<file path="src/rtl/ram_burst_ctrl.sv">
// Burst command front-end for a 256x32 synchronous RAM: turns cmd/wdata/rdata
// streams into raw address, write-enable and data signals.
module ram_burst_ctrl #(
  parameter int STRIDE = 4,
  parameter int RD_LAT = 1
) (
  input  logic        clk,
  input  logic        rst,
  input  logic        cmd_valid,
  output logic        cmd_ready,
  input  logic        cmd_wr,
  input  logic [7:0]  cmd_addr,
  input  logic [3:0]  cmd_len,
  input  logic        wdata_valid,
  output logic        wdata_ready,
  input  logic [31:0] wdata,
  output logic        rdata_valid,
  input  logic        rdata_ready,
  output logic [31:0] rdata,
  output logic        rdata_last,
  output logic        busy,
  output logic [7:0]  mem_addr,
  output logic        mem_wr,
  output logic [31:0] mem_din,
  input  logic [31:0] mem_do,
  output logic [2:0]  dbg_state
);

  // Handshakes: a transfer happens on a rising edge where valid and ready are
  // both 1; valid and its payload stay stable until that edge, and ready
  // never depends on valid.

  typedef enum logic [2:0] {
    IDLE    = 3'd0,
    WRITE   = 3'd1,
    RD_ADDR = 3'd2,
    RD_WAIT = 3'd3,
    RD_RESP = 3'd4
  } state_t;

  localparam logic [7:0] STEP      = 8'(STRIDE);
  localparam logic [1:0] WAIT_INIT = 2'((RD_LAT > 0) ? RD_LAT - 1 : 0);

  state_t      state_q, state_d;
  logic [7:0]  addr_q, addr_d;
  logic [3:0]  rem_q, rem_d;
  logic [1:0]  wait_q, wait_d;
  logic [31:0] rdata_q, rdata_d;
  logic        rvalid_q, rvalid_d;
  logic        rlast_q, rlast_d;
  logic        cmd_ready_c, wdata_ready_c, mem_wr_c;

  always_comb begin
    state_d       = state_q;
    addr_d        = addr_q;
    rem_d         = rem_q;
    wait_d        = wait_q;
    rdata_d       = rdata_q;
    rvalid_d      = rvalid_q;
    rlast_d       = rlast_q;
    cmd_ready_c   = 1'b0;
    wdata_ready_c = 1'b0;
    mem_wr_c      = 1'b0;
    case (state_q)
      IDLE: begin
        cmd_ready_c = 1'b1;
        if (cmd_valid) begin
          addr_d  = cmd_addr;
          rem_d   = cmd_len;
          state_d = cmd_wr ? WRITE : RD_ADDR;
        end
      end
      WRITE: begin
        wdata_ready_c = 1'b1;
        mem_wr_c      = wdata_valid;
        if (wdata_valid) begin
          addr_d = addr_q + STEP;
          if (rem_q == 4'd0) state_d = IDLE;
          else               rem_d   = rem_q - 4'd1;
        end
      end
      RD_ADDR: begin
        // With a zero-latency RAM the data is already valid during this cycle.
        if (RD_LAT == 0) begin
          rdata_d  = mem_do;
          rvalid_d = 1'b1;
          rlast_d  = (rem_q == 4'd0);
          state_d  = RD_RESP;
        end else begin
          wait_d  = WAIT_INIT;
          state_d = RD_WAIT;
        end
      end
      RD_WAIT: begin
        if (wait_q == 2'd0) begin
          rdata_d  = mem_do;
          rvalid_d = 1'b1;
          rlast_d  = (rem_q == 4'd0);
          state_d  = RD_RESP;
        end else begin
          wait_d = wait_q - 2'd1;
        end
      end
      RD_RESP: begin
        if (rdata_ready) begin
          rvalid_d = 1'b0;
          if (rlast_q) begin
            state_d = IDLE;
          end else begin
            addr_d  = addr_q + STEP;
            rem_d   = rem_q - 4'd1;
            state_d = RD_ADDR;
          end
        end
      end
      default: state_d = IDLE;
    endcase
  end

  always_ff @(posedge clk) begin
    if (rst) begin
      state_q  <= IDLE;
      addr_q   <= 8'd0;
      rem_q    <= 4'd0;
      wait_q   <= 2'd0;
      rdata_q  <= 32'd0;
      rvalid_q <= 1'b0;
      rlast_q  <= 1'b0;
    end else begin
      state_q  <= state_d;
      addr_q   <= addr_d;
      rem_q    <= rem_d;
      wait_q   <= wait_d;
      rdata_q  <= rdata_d;
      rvalid_q <= rvalid_d;
      rlast_q  <= rlast_d;
    end
  end

  // Handshake outputs are masked by rst so nothing transfers in a reset cycle.
  assign cmd_ready   = cmd_ready_c & ~rst;
  assign wdata_ready = wdata_ready_c & ~rst;
  assign mem_wr      = mem_wr_c & ~rst;
  assign rdata_valid = rvalid_q & ~rst;
  assign busy        = (state_q != IDLE) & ~rst;
  assign rdata       = rdata_q;
  assign rdata_last  = rlast_q;
  assign mem_addr    = addr_q;
  assign mem_din     = wdata;
  assign dbg_state   = state_q;

endmodule
</file>
<file path="config.mk">
export PLATFORM = ihp-sg13g2
export DESIGN_NAME = ram_burst_ctrl
export DESIGN_NICKNAME = d
export VERILOG_FILES = /design/src/rtl/ram_burst_ctrl.sv
export SDC_FILE = /design/constraint.sdc
export NUM_CORES = 1
export LEC_CHECK = 0
export BUFFER_PORTS_ARGS = -buffer_cell sg13g2_buf_1
export CAP_MARGIN = 15
export CORE_AREA = 25 25 139 142
export CTS_CLUSTER_SIZE = 7
export DETAILED_ROUTE_END_ITERATION = 8
export DIE_AREA = 0 0 164 167
export PLACE_DENSITY = 0.77
export RECOVER_POWER = 25
export SETUP_SLACK_MARGIN = 0.1
export SYNTH_ARGS = -nofsm -noshare
export SYNTH_HDL_FRONTEND = slang
export SYNTH_SLANG_ARGS = --single-unit
</file>
<file path="constraint.sdc">
create_clock -name clk -period 1.4 [get_ports clk]
set_input_delay 0.14 -clock clk [delete_from_list [all_inputs] [get_ports clk]]
set_output_delay 0.14 -clock clk [all_outputs]
set_load 0.01 [all_outputs]
</file>
<file path="ihp-sg13g2_excerpts/config.mk">
# Excerpt of ihp-sg13g2/config.mk
# A value set with ?= is a default, which the design's own settings replace.
export DONT_USE_CELLS += \
sg13g2_lgcp_1 \
sg13g2_sighold \
sg13g2_slgcp_1 \
sg13g2_dfrbp_2
export CORE_MARGIN ?= 17.5
export PLACE_DENSITY ?= 0.65
export MIN_ROUTING_LAYER    ?= Metal2
export MAX_ROUTING_LAYER    ?= Metal5
</file>
<file path="ihp-sg13g2_excerpts/tech.lef">
# Excerpt of ihp-sg13g2/lef/sg13g2_tech.lef
LAYER Metal1
  TYPE ROUTING ;
  DIRECTION HORIZONTAL ;
  PITCH 0.42 ;
  WIDTH 0.16 ;
END Metal1
LAYER Metal2
  TYPE ROUTING ;
  DIRECTION VERTICAL ;
  PITCH 0.48 ;
  WIDTH 0.20 ;
END Metal2
LAYER Metal3
  TYPE ROUTING ;
  DIRECTION HORIZONTAL ;
  PITCH 0.42 ;
  WIDTH 0.20 ;
END Metal3
LAYER Metal4
  TYPE ROUTING ;
  DIRECTION VERTICAL ;
  PITCH 0.48 ;
  WIDTH 0.20 ;
END Metal4
LAYER Metal5
  TYPE ROUTING ;
  DIRECTION HORIZONTAL ;
  PITCH 0.42 ;
  WIDTH 0.20 ;
END Metal5
# Excerpt of ihp-sg13g2/lef/sg13g2_stdcell.lef
SITE CoreSite
  CLASS CORE ;
  SIZE 0.48 BY 3.78 ;
END CoreSite
</file>
<file path="ihp-sg13g2_excerpts/setRC.tcl">
# Excerpt of ihp-sg13g2/setRC.tcl
# Resistance in kohm and capacitance in pF, per um of wire. Final timing uses extracted values instead.
set_layer_rc -layer Metal2 -resistance 2.53519E-03 -capacitance 1.69121E-04
set_layer_rc -layer Metal3 -resistance 1.54329E-03 -capacitance 1.82832E-04
set_layer_rc -layer Metal4 -resistance 6.31424E-04 -capacitance 1.66454E-04
set_layer_rc -layer Metal5 -resistance 6.84051E-04 -capacitance 8.57431E-05
set_wire_rc -signal -resistance 2.07259E-03 -capacitance 1.73072E-04
set_wire_rc -clock -resistance 2.48603E-03 -capacitance 1.44812E-04
</file>
<file path="ihp-sg13g2_excerpts/cells.lib">
/* An excerpt, not the whole library; the values are those that the flow read. It holds, for a
   selection of cell families, the type with the most instances after synthesis (run 1). It also
   covers part of the worst setup path after layout (run 1). Some of that path's arcs have their
   delay table, in full. Of an arc's conditions, only those that set its delay on the path are kept.
   Other cells, attributes and tables are omitted. */
/* ihp-sg13g2/lib/sg13g2_stdcell_typ_1p20V_25C.lib */
library (sg13g2_stdcell_typ_1p20V_25C) {
  delay_model : table_lookup;
  capacitive_load_unit (1,pf);
  leakage_power_unit : "1pW";
  time_unit : "1ns";
  voltage_unit : "1V";
  nom_temperature : 25;
  nom_voltage : 1.2;
  operating_conditions (sg13g2_stdcell_typ_1p20V_25C) {
    process : 1;
    temperature : 25;
    voltage : 1.2;
  }
  lu_table_template (TIMING_DELAY_7x7ds1) {
    variable_1 : input_net_transition;
    variable_2 : total_output_net_capacitance;
  }
  cell (sg13g2_a21oi_2) {
    area : 14.5152;
    pin (Y) {
      direction : "output";
      function : "!((A1*A2)+B1)";
      max_capacitance : 0.6;
      timing () {
        related_pin : "B1";
        timing_sense : negative_unate;
        timing_type : combinational;
        when : "(A1 * !A2)";
        cell_rise (TIMING_DELAY_7x7ds1) {
          index_1 ("0.0186, 0.0966, 0.174, 0.3294, 0.6408, 1.263, 2.5074");
          index_2 ("0.001, 0.0468, 0.078, 0.1296, 0.216, 0.36, 0.6");
          values ( \
            "0.0401992, 0.177198, 0.267732, 0.416975, 0.666553, 1.08196, 1.77466", \
            "0.0660543, 0.212434, 0.303201, 0.452871, 0.702881, 1.11871, 1.81278", \
            "0.0811689, 0.246335, 0.338157, 0.487712, 0.737717, 1.15453, 1.84717", \
            "0.101726, 0.305888, 0.406276, 0.560024, 0.810386, 1.22611, 1.91903", \
            "0.129708, 0.396979, 0.519972, 0.694218, 0.957056, 1.37613, 2.06865", \
            "0.166471, 0.522301, 0.680492, 0.899651, 1.20706, 1.66057, 2.36242", \
            "0.214104, 0.6855, 0.900527, 1.18816, 1.58371, 2.13, 2.91472" \
          );
        }
      }
    }
    pin (A1) {
      direction : "input";
      capacitance : 0.00581304;
      rise_capacitance : 0.00575811;
      fall_capacitance : 0.00586796;
    }
    pin (A2) {
      direction : "input";
      capacitance : 0.00608028;
      rise_capacitance : 0.00617136;
      fall_capacitance : 0.0059892;
    }
    pin (B1) {
      direction : "input";
      capacitance : 0.00564011;
      rise_capacitance : 0.00578165;
      fall_capacitance : 0.00549856;
    }
  }
  cell (sg13g2_buf_1) {
    area : 7.2576;
    cell_leakage_power : 110.317;
    pin (X) {
      direction : "output";
      function : "A";
      max_capacitance : 0.3;
    }
    pin (A) {
      direction : "input";
      capacitance : 0.00226339;
      rise_capacitance : 0.00229273;
      fall_capacitance : 0.00223405;
    }
  }
  cell (sg13g2_dfrbpq_1) {
    area : 48.9888;
    cell_leakage_power : 510.516;
    pin (Q) {
      direction : "output";
      function : "IQ";
      max_capacitance : 0.3;
    }
    pin (CLK) {
      direction : "input";
      capacitance : 0.00276968;
      rise_capacitance : 0.00296935;
      fall_capacitance : 0.00253673;
    }
    pin (D) {
      direction : "input";
      capacitance : 0.00141962;
      rise_capacitance : 0.00140953;
      fall_capacitance : 0.00142972;
    }
    pin (RESET_B) {
      direction : "input";
      capacitance : 0.00508666;
      rise_capacitance : 0.00509659;
      fall_capacitance : 0.00507838;
    }
    ff (IQ,IQN) {
      clear : "RESET_B'";
      clocked_on : "CLK";
      next_state : "D";
    }
  }
  cell (sg13g2_nand2_1) {
    area : 7.2576;
    cell_leakage_power : 81.2456;
    pin (Y) {
      direction : "output";
      function : "!(A*B)";
      max_capacitance : 0.3;
    }
    pin (A) {
      direction : "input";
      capacitance : 0.00288593;
      rise_capacitance : 0.00292764;
      fall_capacitance : 0.00284422;
    }
    pin (B) {
      direction : "input";
      capacitance : 0.00297812;
      rise_capacitance : 0.00309603;
      fall_capacitance : 0.0028602;
    }
  }
  cell (sg13g2_o21ai_1) {
    area : 9.072;
    pin (Y) {
      direction : "output";
      function : "!((A1+A2)*B1)";
      max_capacitance : 0.3;
      timing () {
        related_pin : "B1";
        timing_sense : negative_unate;
        timing_type : combinational;
        when : "(!A1 * A2)";
        cell_fall (TIMING_DELAY_7x7ds1) {
          index_1 ("0.0186, 0.0966, 0.174, 0.3294, 0.6408, 1.263, 2.5074");
          index_2 ("0.001, 0.0234, 0.039, 0.0648, 0.108, 0.18, 0.3");
          values ( \
            "0.0305325, 0.125421, 0.189685, 0.295857, 0.473533, 0.769475, 1.2627", \
            "0.0513187, 0.164905, 0.230136, 0.336448, 0.514298, 0.81075, 1.30396", \
            "0.0623565, 0.198658, 0.268314, 0.376429, 0.554242, 0.850408, 1.34397", \
            "0.0764785, 0.250706, 0.332275, 0.450627, 0.633447, 0.929889, 1.42266", \
            "0.0946925, 0.325776, 0.429484, 0.57201, 0.778373, 1.08925, 1.58432", \
            "0.116567, 0.429012, 0.565673, 0.750947, 1.00547, 1.36629, 1.89842", \
            "0.139551, 0.558188, 0.747135, 0.995308, 1.33004, 1.78661, 2.42144" \
          );
        }
      }
    }
    pin (A1) {
      direction : "input";
      capacitance : 0.00337155;
      rise_capacitance : 0.00346418;
      fall_capacitance : 0.00327892;
    }
    pin (A2) {
      direction : "input";
      capacitance : 0.0033406;
      rise_capacitance : 0.00352754;
      fall_capacitance : 0.00315366;
    }
    pin (B1) {
      direction : "input";
      capacitance : 0.00320963;
      rise_capacitance : 0.00329962;
      fall_capacitance : 0.00311964;
    }
  }
}
</file>
# The excerpt's cells in the synthesized netlist (run 1)
# synth_cells_by_type
cell	count	total_area_um2
dfrbpq_1	51	2498.4
nand2_1	44	319.3
buf_1	42	304.8
a21oi_2	31	450.0
o21ai_1	6	54.4
types not in the excerpt (27)	144	1572.9
all cells	318	5199.9

# Worst setup path after layout (run 1), arc by arc
# Loads are pin plus wire capacitance. Wire resistance can move a delay away from a plain table lookup.
# layout_path_start
path_kind	register to register
launch_clock_arrival_ns	0.2292
# layout_path_arcs
cell	pins	edge_in_out	wire_delay_in_ns	in_slew_ns	load_cap_pF	cell_delay_ns
dfrbpq_1	CLK -> Q	rise -> rise	0.0000	0.0472	0.0129	0.2047
buf_2	A -> X	rise -> rise	0.0002	0.0611	0.0393	0.1351
and2_1	A -> X	rise -> rise	0.0007	0.0892	0.0163	0.1430
a22oi_1	A2 -> Y	rise -> fall	0.0002	0.0776	0.0212	0.1616
buf_1	A -> X	fall -> fall	0.0002	0.1477	0.0141	0.1323
a21oi_2	B1 -> Y	fall -> rise	0.0001	0.0547	0.0248	0.1253
o21ai_1	B1 -> Y	rise -> fall	0.0003	0.1266	0.0038	0.0711
a221oi_1	A2 -> Y	fall -> rise	0.0000	0.0524	0.0023	0.1431
# layout_capture
arrival_time_ns	1.3472
required_ns	1.5016
setup_slack_ns	0.1544

==> run summary, run 1 <==
CP arrival = 1350 ps
Max VDD drop = 0.00424 V
Drt drc = 0
Slew Limit Headroom = 0.883
Core Footprint = 12,800 um^2
Fmax = 0.803 GHz
Gate Count Post-Synth = 318
Total Power = 3.52 mW
WP data required = 1500 ps
Share of the synthesized area in the top cell type = 0.480
Clock slew at reported path FFs = 50 ps
Slew Viols, Final = 0
Initial antenna violation count = 0
Minimum clock period = 1250 ps
Fill count = 801
Hold Path Class = in -> reg
Final instance area = 6260 um^2
Crit. End Element = flip-flop
CP cell instances = buf_2 > and2_1 > a22oi_1 > buf_1 > a21oi_2 > o21ai_1 > a221oi_1
Worst slew pin tran = 293 ps
Hold_buf cts = 0
Worst Skew = 7.10 ps
Synth Flop Type = dfrbpq_1
Post-Syn Area per Cell = 16.4 um^2
Global-route wire length before repair = 17,200 um
DR vias/cell = 5.19
Most frequent cells after synthesis = dfrbpq_1, nand2_1, buf_1
Final wirelength = 11,700 um
Cell Pwr Density = 562 nW/um^2
Cell with the most instances after synthesis = dfrbpq_1
Area of the die = 27,400 um^2
# diodes = 0
Placed Cells = 443
Mapped Area = 5200 um^2
Hold Path Cell Cnt = 3
Port-buffer cells = 98
Register area = 2500 um^2
Yosys warns = 1
Synthesis-to-finish area growth = 20.4%
Reg2reg end = rem_q[0]
Largest stage delay, worst path = 200 ps
Post-DRT Antenna Nets = 0
Setup violators final = 0
CTS H-tree depth = 3
Sequential fraction of the synthesis area = 0.480
Largest net degree at the start of global routing = 9
RePlAce Congestion = 0.560
Vias in the first global route = 2,462
Post-DP HPWL = 9640 um
Core Rows = 30
Leak = 428 nW
Final Hold Vio Count = 0
Startpoint Class = flip-flop
I/O pins = 163
Final Cycle Share = 0.890
Critical path type = reg -> reg
Min-delay src = mem_do[8]
Status = complete, no violations
Num CTS Buffers = 9
GRT Total Usage = 0.0569
Dpl cell area = 6040 um^2
1st-pass router iterations = 4
DR vias = 2,396
Clock Path Buffers = 2
Core Util, Final = 0.487
Die X = 164 um
CP max-delay cell = dfrbpq_1
Worst Hold End = rdata[8]
Flops & latches, synth = 51
Max Cap Viol = 0
Well tap count = 0
CP Max Fanout = 8
Die height = 167 um
Reg2reg setup slack = 150 ps
Nets = 541
1st-iter DRT viols = 82
Synth unique cells = 32
RSZ-0062 raised after global routing = yes
Share of layout cells above drive strength 1 = 0.186
GRT overflow = 0
Initial Utilization = 0.405
R2R Path Start = dbg_state[2]
Clk root buf = buf_4
Non-Filler Instances = 462
Worst-skew pair later-pin latency = 240 ps
Multi-input combinational cell area = 2200 um^2
Area leader, netlist = dfrbpq_1
Top post-synthesis cells by area = dfrbpq_1, a21oi_2, nand2_2
Post-route setup TNS = 0 ps
Reg2Reg Depth = 7
Max-fanout violation count = 0
TritonCTS clock tree = built
WL/cell = 25.3 um
CTS Sinks = 51
## report_power, final
group	internal [mW]	switching, mW	total, mW
combinational	0.313	0.420	0.733
sequential	2.13	0.0736	2.20
clock	0.248	0.332	0.580
total	2.69	0.825	3.52
## critical path, delay by kind of cell (launching register included)
family,cells,cell delay [ps]
flip-flops,1,200
AO/OA/AOI/OAI,4,500
AND/OR/NAND/NOR,1,140
buffers and inverters,2,270
## state kept, by name, summed over array words and instances (netlist names)
signal and cells:
mem_addr 8, rvalid_q 1, dbg_state 3, rdata 32
wait_q 2, rem_q 4, rdata_last 1
## metrics by stage
stage,hold WS (ps),setup slack [ps]
2_1_floorplan,239,273
3_3_place_gp,280,163
3_5_place_dp,280,107
4_1_cts,49.5,88.2
5_1_grt,37.9,33.0
6_report,64.5,154
## area by class of cell
class | count | area share
multi-input combinational | 208 | 0.351
inverter | 7 | 0.00609
clock buffer | 9 | 0.0209
tie | 51 | 0.0591
timing repair buffer | 131 | 0.159
sequential | 51 | 0.399
clock inverter | 5 | 0.00435
## metal layers
| metal | track usage | vias to the layer above | routed length [um] |
|---|---|---|---|
| Metal4 | 0.000487 | 0 | 160 |
| Metal5 | 0 | - | 0 |
| Metal3 | 0.0957 | 45 | 5490 |
| Metal2 | 0.135 | 1045 | 6040 |
| Metal1 | - | 1306 | - |
## placed cells by master, fill, tap and decap left out, drive strengths merged
cell,count
buf,140
nand2,74
tiehi,51
dfrbpq,51
a21oi,50
nor2,19
inv,12
mux2,8
nor3,8
nand2b,7
a21o,6
o21ai,6
and2,5
a22oi,5
a221oi,5
nand3,3
nor4,3
nand4,2
or2,2
nand3b,2
nor2b,1
xor2,1
or3,1
## how the worst max path moves through the flow
stage / start / slack (ps) / endpoint
after CTS: dbg_state[2] / 90 / rem_q[0]
final: dbg_state[2] / 150 / rem_q[0]
after floorplan: dbg_state[2] / 270 / rdata[0]
after detailed placement: dbg_state[2] / 110 / rem_q[0]
after global placement: dbg_state[2] / 160 / rem_q[0]
after global routing: dbg_state[2] / 30 / rem_q[0]
## cells by family (layout without fill, tap and decap cells)
kind of cell / Yosys count / in the layout / synth area share
DFF: 51 / 51 / 0.480
and+or+nand+nor: 127 / 127 / 0.219
AOI/OAI and AO/OA: 72 / 72 / 0.169
buffers and inverters: 58 / 152 / 0.0987
other: 1 / 51 / 0.00140
muxes: 8 / 8 / 0.0283
xor gates and xnor gates: 1 / 1 / 0.00279
## timing repair
| item | in CTS | in global routing |
|---|---|---|
| gates cloned | 0 | 0 |
| endpoints found under the setup margin | 2 | 38 |
| pin swaps | 0 | 2 |
| setup buffers | 0 | 5 |
| gates resized for setup | 1 | 6 |
Note: power is estimated with default switching activity, not from simulation.
==> run 2, diff against run 1 <==
--- a/config.mk
+++ b/config.mk
@@ -7,11 +7,11 @@
 export LEC_CHECK = 0
 export BUFFER_PORTS_ARGS = -buffer_cell sg13g2_buf_1
 export CAP_MARGIN = 15
-export CORE_AREA = 25 25 139 142
+export CORE_AREA = 20 20 134 137
 export CTS_CLUSTER_SIZE = 7
 export DETAILED_ROUTE_END_ITERATION = 8
-export DIE_AREA = 0 0 164 167
-export PLACE_DENSITY = 0.77
+export DIE_AREA = 0 0 154 157
+export PLACE_DENSITY = 0.71
 export RECOVER_POWER = 25
 export SETUP_SLACK_MARGIN = 0.1
 export SYNTH_ARGS = -nofsm -noshare
==> run 2 against run 1 <==
  * Utilization is 0.43 points lower
  * Count of clock-buffer cells in the layout stayed put
  * Critical path depth is 3 lower
  * Routed wire length is 6.1% lower
  * Global-route usage is 0.42 points higher
  * Non-clock buffer count is 3 higher
  * Setup slack better by 39 ps
  * Via count is 1.8% lower
  * Critical endpoint is now cmd_ready
==> run summary, run 2 (synthesis results as in run 1) <==
Status = complete, no violations
Global-route wire length before repair = 16,400 um (-4.6%)
Slew Viols, Final = 0 (unchanged)
Fill count = 783 (-2.2%)
Minimum clock period = 1210 ps (-38.7 ps)
Worst Skew = 3.79 ps (-3.31 ps)
RSZ-0062 raised after global routing = no
CP cell instances = buf_1 > nor3_2 > nor2b_1 > buf_1
Worst path most repeated cell = buf_1
Setup violators final = 0 (unchanged)
Cell Pwr Density = 560 nW/um^2 (-0.25%)
Clock Path Buffers = 2 (unchanged)
Fmax = 0.829 GHz (+3.2%)
Die X = 154 um (-6.1%)
PnR worst setup slack = 193 ps (+38.7 ps)
Initial Utilization = 0.403 (-0.00171)
1st-iter DRT viols = 111 (+35%)
Nets = 544 (+0.55%)
GRT overflow = 0 (unchanged)
Worst-skew pair later-pin latency = 230 ps (about the same)
Die height = 157 um (-6.0%)
Max-fanout violation count = 0 (unchanged)
Largest net degree at the start of global routing = 9 (unchanged)
Worst Hold End = rdata[2]
R2R Path Start = dbg_state[2]
Max FFs per register = 32 (unchanged)
TritonCTS clock tree = built
CP max-delay cell = dfrbpq_1
Synthesis-to-finish area growth = 19.9%
Final Cycle Share = 0.862 (-0.0276)
RePlAce Congestion = 0.546 (-2.6%)
Reg2Reg Depth = 5 (-2)
Startpoint Class = flip-flop
1st-pass router iterations = 4 (unchanged)
Hold Path Cell Cnt = 3 (unchanged)
Area of the die = 24,200 um^2 (-12%)
Worst slew pin tran = 253 ps (-40.6 ps)
WP data required = 1260 ps (-240 ps)
Register area = 2500 um^2 (about the same)
GRT Total Usage = 0.0611 (+0.00422)
Max Cap Viol = 0 (unchanged)
Reg2reg setup slack = 200 ps (+50 ps)
Max VDD drop = 0.00825 V (+95%)
CTS H-tree depth = 3 (unchanged)
Port-buffer cells = 98 (unchanged)
Clock slew at reported path FFs = 50 ps (about the same)
Crit. End Element = output pin
Post-DRT Antenna Nets = 0 (unchanged)
Core Rows = 30 (unchanged)
# diodes = 0 (unchanged)
Multi-input combinational cell area = 2190 um^2 (-0.58%)
Total Power = 3.49 mW (-0.71%)
Post-route setup TNS = 0 ps (unchanged)
Slew Limit Headroom = 0.899 (+0.0162)
CTS Sinks = 51 (unchanged)
DR vias = 2,352 (-1.8%)
Leak = 438 nW (+2.3%)
Most frequent cells in the layout = buf_1, dfrbpq_1, tiehi
Post-DP HPWL = 9040 um (-6.2%)
Critical path type = reg -> out
Num CTS Buffers = 9 (unchanged)
Final wirelength = 11,000 um (-6.1%)
Min-delay src = mem_do[2]
Drt drc = 0 (unchanged)
Vias in the first global route = 2,533 (+2.9%)
Largest delay share family, worst path = simple AND/OR/NAND/NOR gates
WL/cell = 23.6 um (-6.7%)
Core Footprint = 12,900 um^2 (+0.42%)
CP Max Fanout = 7 (-1)
CP arrival = 1070 ps (-280 ps)
Fin Hold WS = 67.1 ps (+2.54 ps)
Well tap count = 0 (unchanged)
Largest stage delay, worst path = 240 ps (+40 ps)
Reg2reg end = rem_q[0]
Initial antenna violation count = 0 (unchanged)
Hold Path Class = in -> reg
Clk root buf = buf_4
Placement Setup Slack = 171 ps (+63.3 ps)
Crit path buf inv count = 2 (unchanged)
Commonest non-fill, non-tap cell in the layout = buf_1
Final Hold Vio Count = 0 (unchanged)
DR vias/cell = 5.06 (-2.5%)
Share of layout cells above drive strength 1 = 0.170 (-0.0163)
I/O pins = 163 (unchanged)
run 2: metrics by stage:
| step | util | area (um^2) | std cells |
|---|---|---|---|
| after global placement | 0.466 | 6010 | 444 |
| after detailed placement | 0.466 | 6010 | 444 |
| after global routing | 0.483 | 6230 | 465 |
| final | 0.483 | 6230 | 465 |
| after CTS | 0.479 | 6180 | 458 |
| after floorplan | - | 5560 | 368 |
run 2: how the worst max path moves through the flow:
stage,from,end,slack (ps),cells after the start
after floorplan,dbg_state[2],rdata[0],270,6
after global placement,dbg_state[0],mem_addr[6],210,6
after detailed placement,dbg_state[0],mem_addr[7],170,6
after CTS,dbg_state[0],mem_addr[7],140,6
after global routing,dbg_state[2],cmd_ready,100,4
final,dbg_state[2],cmd_ready,190,4
run 2: routing by layer:
layer	up-vias	wire [um]	part of all wire	GRT usage
Metal1	1313	-	-	-
Metal2	1004	5580	0.51	0.144
Metal3	35	5270	0.48	0.105
Metal4	0	125	0.011	0.000974
Metal5	-	0	0	0
run 2: repair_timing:
action | 4_1_cts | 5_1_grt
setup endpoints to repair | 1 | 6
hold buffers | 0 | 0
endpoints found under the hold margin | 0 | 0
gates resized for setup | 1 | 1
setup buffers | 0 | 7
cloned | 0 | 0
pin swaps | 0 | 2
run 2: worst register-to-register path, stage by stage, from the launching register on:
cell and delay, ps:
dfrbpq_1 250, and2_1 160, a22oi_1 170, a21oi_1 240
o21ai_1 90, a221oi_1 160
run 2: layout make-up:
type,instances,area share
flip-flops and latches,51,0.401
multi-input cells,208,0.351
repair buffers,134,0.157
tie cells,51,0.0594
clock buffers,9,0.0210
inverters,7,0.00611
clock inverters,5,0.00437
run 2: where the power goes:
group / internal (mW) / switching [mW]
Combinational: 0.308 / 0.409
Clock: 0.248 / 0.323
Sequential: 2.13 / 0.0740
==> run 3, diff against run 2 <==
--- a/config.mk
+++ b/config.mk
@@ -7,10 +7,10 @@
 export LEC_CHECK = 0
 export BUFFER_PORTS_ARGS = -buffer_cell sg13g2_buf_1
 export CAP_MARGIN = 15
-export CORE_AREA = 20 20 134 137
+export CORE_AREA = 18 18 132 135
 export CTS_CLUSTER_SIZE = 7
 export DETAILED_ROUTE_END_ITERATION = 8
-export DIE_AREA = 0 0 154 157
+export DIE_AREA = 0 0 150 153
 export PLACE_DENSITY = 0.71
 export RECOVER_POWER = 25
 export SETUP_SLACK_MARGIN = 0.1
==> run 3 against run 2 <==
  * Fmax up 2.5%
  * Via count up 0.98%
  * Routed wire length down 4.2%
  * Final cell count down 1.1%
  * Count of clock-buffer cells in the layout unchanged
==> run summary, run 3 (synthesis results as in run 1) <==
Metal4 WL = 170 um (+36%)
GRT overflow = 0 (unchanged)
Startpoint Class = flip-flop
GRT Total Usage = 0.0637 (+0.00255)
Cell Pwr Density = 556 nW/um^2 (-0.71%)
Worst-skew pair later-pin latency = 230 ps (about the same)
Drt drc = 0 (unchanged)
Clock Path Buffers = 2 (unchanged)
Clk pwr share = 0.163 (about the same)
Post-route setup TNS = 0 ps (unchanged)
Crit. End Element = flip-flop
Largest net degree at the start of global routing = 9 (unchanged)
CP cell instances = nand2b_2 > a21oi_2 > buf_2 > buf_1 > a21o_1 > a22oi_1 > nor2_1
Commonest non-fill, non-tap cell in the layout = buf_1
Initial antenna violation count = 0 (unchanged)
# diodes = 0 (unchanged)
Largest stage delay, worst path = 220 ps (-20 ps)
Status = complete, no violations
Core Rows = 30 (unchanged)
Initial Utilization = 0.403 (unchanged)
Metal3 WL post-DR = 5210 um (-1.1%)
RePlAce Congestion = 0.547 (+0.26%)
Final wirelength = 10,500 um (-4.2%)
TritonCTS clock tree = built
Die height = 153 um (-2.5%)
CTS Sinks = 51 (unchanged)
Post-DP HPWL = 8670 um (-4.1%)
Minimum clock period = 1180 ps (-29.9 ps)
Clk root buf = buf_4
Area of the die = 23,000 um^2 (-5.1%)
Synthesis-to-finish area growth = 20.0% (about the same)
1st-pass router iterations = 4 (unchanged)
DR vias/cell = 5.16 (+2.1%)
Comb pwr share = 0.203 (-0.002)
Well tap count = 0 (unchanged)
Hold_buf cts = 0 (unchanged)
CTS H-tree depth = 3 (unchanged)
Hold Path Class = in -> reg
Core Footprint = 12,900 um^2 (unchanged)
Critical path type = reg -> reg
Crit path buf inv count = 2 (unchanged)
Num CTS Buffers = 9 (unchanged)
Internal = 2.69 mW (about the same)
Max-fanout violation count = 0 (unchanged)
Fmax = 0.850 GHz (+2.5%)
Setup violators final = 0 (unchanged)
Most frequent cells in the layout = buf_1, dfrbpq_1, tiehi
DR vias = 2,375 (+0.98%)
PnR worst setup slack = 223 ps (+30.0 ps)
Psw = 0.783 mW (-2.8%)
Placement Setup Slack = 212 ps (+40.9 ps)
Vias in the first global route = 2,584 (+2.0%)
Switching Share = 0.226 (-0.00512)
CP Max Fanout = 8 (+1)
I/O pins = 163 (unchanged)
Wire length on Metal2 = 5130 um (-8.1%)
Post-DRT Antenna Nets = 0 (unchanged)
Die X = 150 um (-2.6%)
Port-buffer cells = 98 (unchanged)
Reg power frac = 0.634 (+0.003)
Slew Limit Headroom = 0.896 (-0.00340)
Final Cycle Share = 0.841 (-0.0214)
Max Cap Viol = 0 (unchanged)
Leak = 442 nW (+0.89%)
Worst Skew = 4.95 ps (+1.16 ps)
Max FFs per register = 32 (unchanged)
CP max-delay cell = dfrbpq_1
CP arrival = 1290 ps (+220 ps)
WP data required = 1510 ps (+250 ps)
Largest delay share family, worst path = compound AO/OA/AOI/OAI gates
Global-route wire length before repair = 16,400 um (-0.13%)
Fill count = 765 (-2.3%)
WL/cell = 22.8 um (-3.2%)
Worst slew pin tran = 261 ps (+8.53 ps)
RSZ-0062 raised after global routing = no
Fin Hold WS = 69.0 ps (+1.90 ps)
Share of layout cells above drive strength 1 = 0.187 (+0.0171)
Slew Viols, Final = 0 (unchanged)
1st-iter DRT viols = 77 (-31%)
Max VDD drop = 0.0125 V (+51%)
Core Util, Final = 0.484 (about the same)
Final Hold Vio Count = 0 (unchanged)
Nets = 539 (-0.92%)
Clock slew at reported path FFs = 50 ps (about the same)
## run 3: area by class of cell
class	instances	area, um^2	area share
clock inverter	5	27.2	0.00436
clock buffer	9	131	0.0209
tie	51	370	0.0593
inverter	7	38.1	0.00611
multi-input combinational	208	2180	0.350
sequential	51	2500	0.401
timing repair buffer	129	992	0.159
## run 3: worst paths after layout
path | from | to | slack (ps) | cells after the start
max | dbg_state[2] | mem_addr[6] | 220 | 7
max reg2reg | dbg_state[2] | mem_addr[6] | 220 | 7
min | mem_do[11] | rdata[11] | 70 | 3
min reg2reg | mem_addr[0] | mem_addr[0] | 300 | 2
## run 3: power groups by stage
stage	registers (mW)	clock network (mW)	logic (mW)
after floorplan	2.23	0	0.521
after global placement	2.23	0	0.687
after detailed placement	2.23	0	0.694
after CTS	2.20	0.598	0.696
after global routing	2.21	0.651	0.788
final	2.20	0.566	0.703
## run 3: tightest hold or removal path, cell delays in order
cell,delay (ps)
buf_1,50
nand2_1,30
a21oi_1,50
## run 3: layer usage
metal   GRT usage  part of all wire
Metal5          0                 0
Metal4   0.000780             0.016
Metal3      0.113              0.50
Metal2      0.143              0.49
## run 3: metrics by stage
stage                     area, um^2  std cells  total power, mW
after detailed placement        6070        445             2.92
after floorplan                 5560        368             2.75
after global placement          6070        445             2.91
after global routing            6240        460             3.65
final                           6240        460             3.47
after CTS                       6220        459             3.49
## run 3: timing repair
action                                  in CTS  in global routing
resized for setup                            0                  4
setup buffers                                0                  1
endpoints found under the setup margin       0                 11
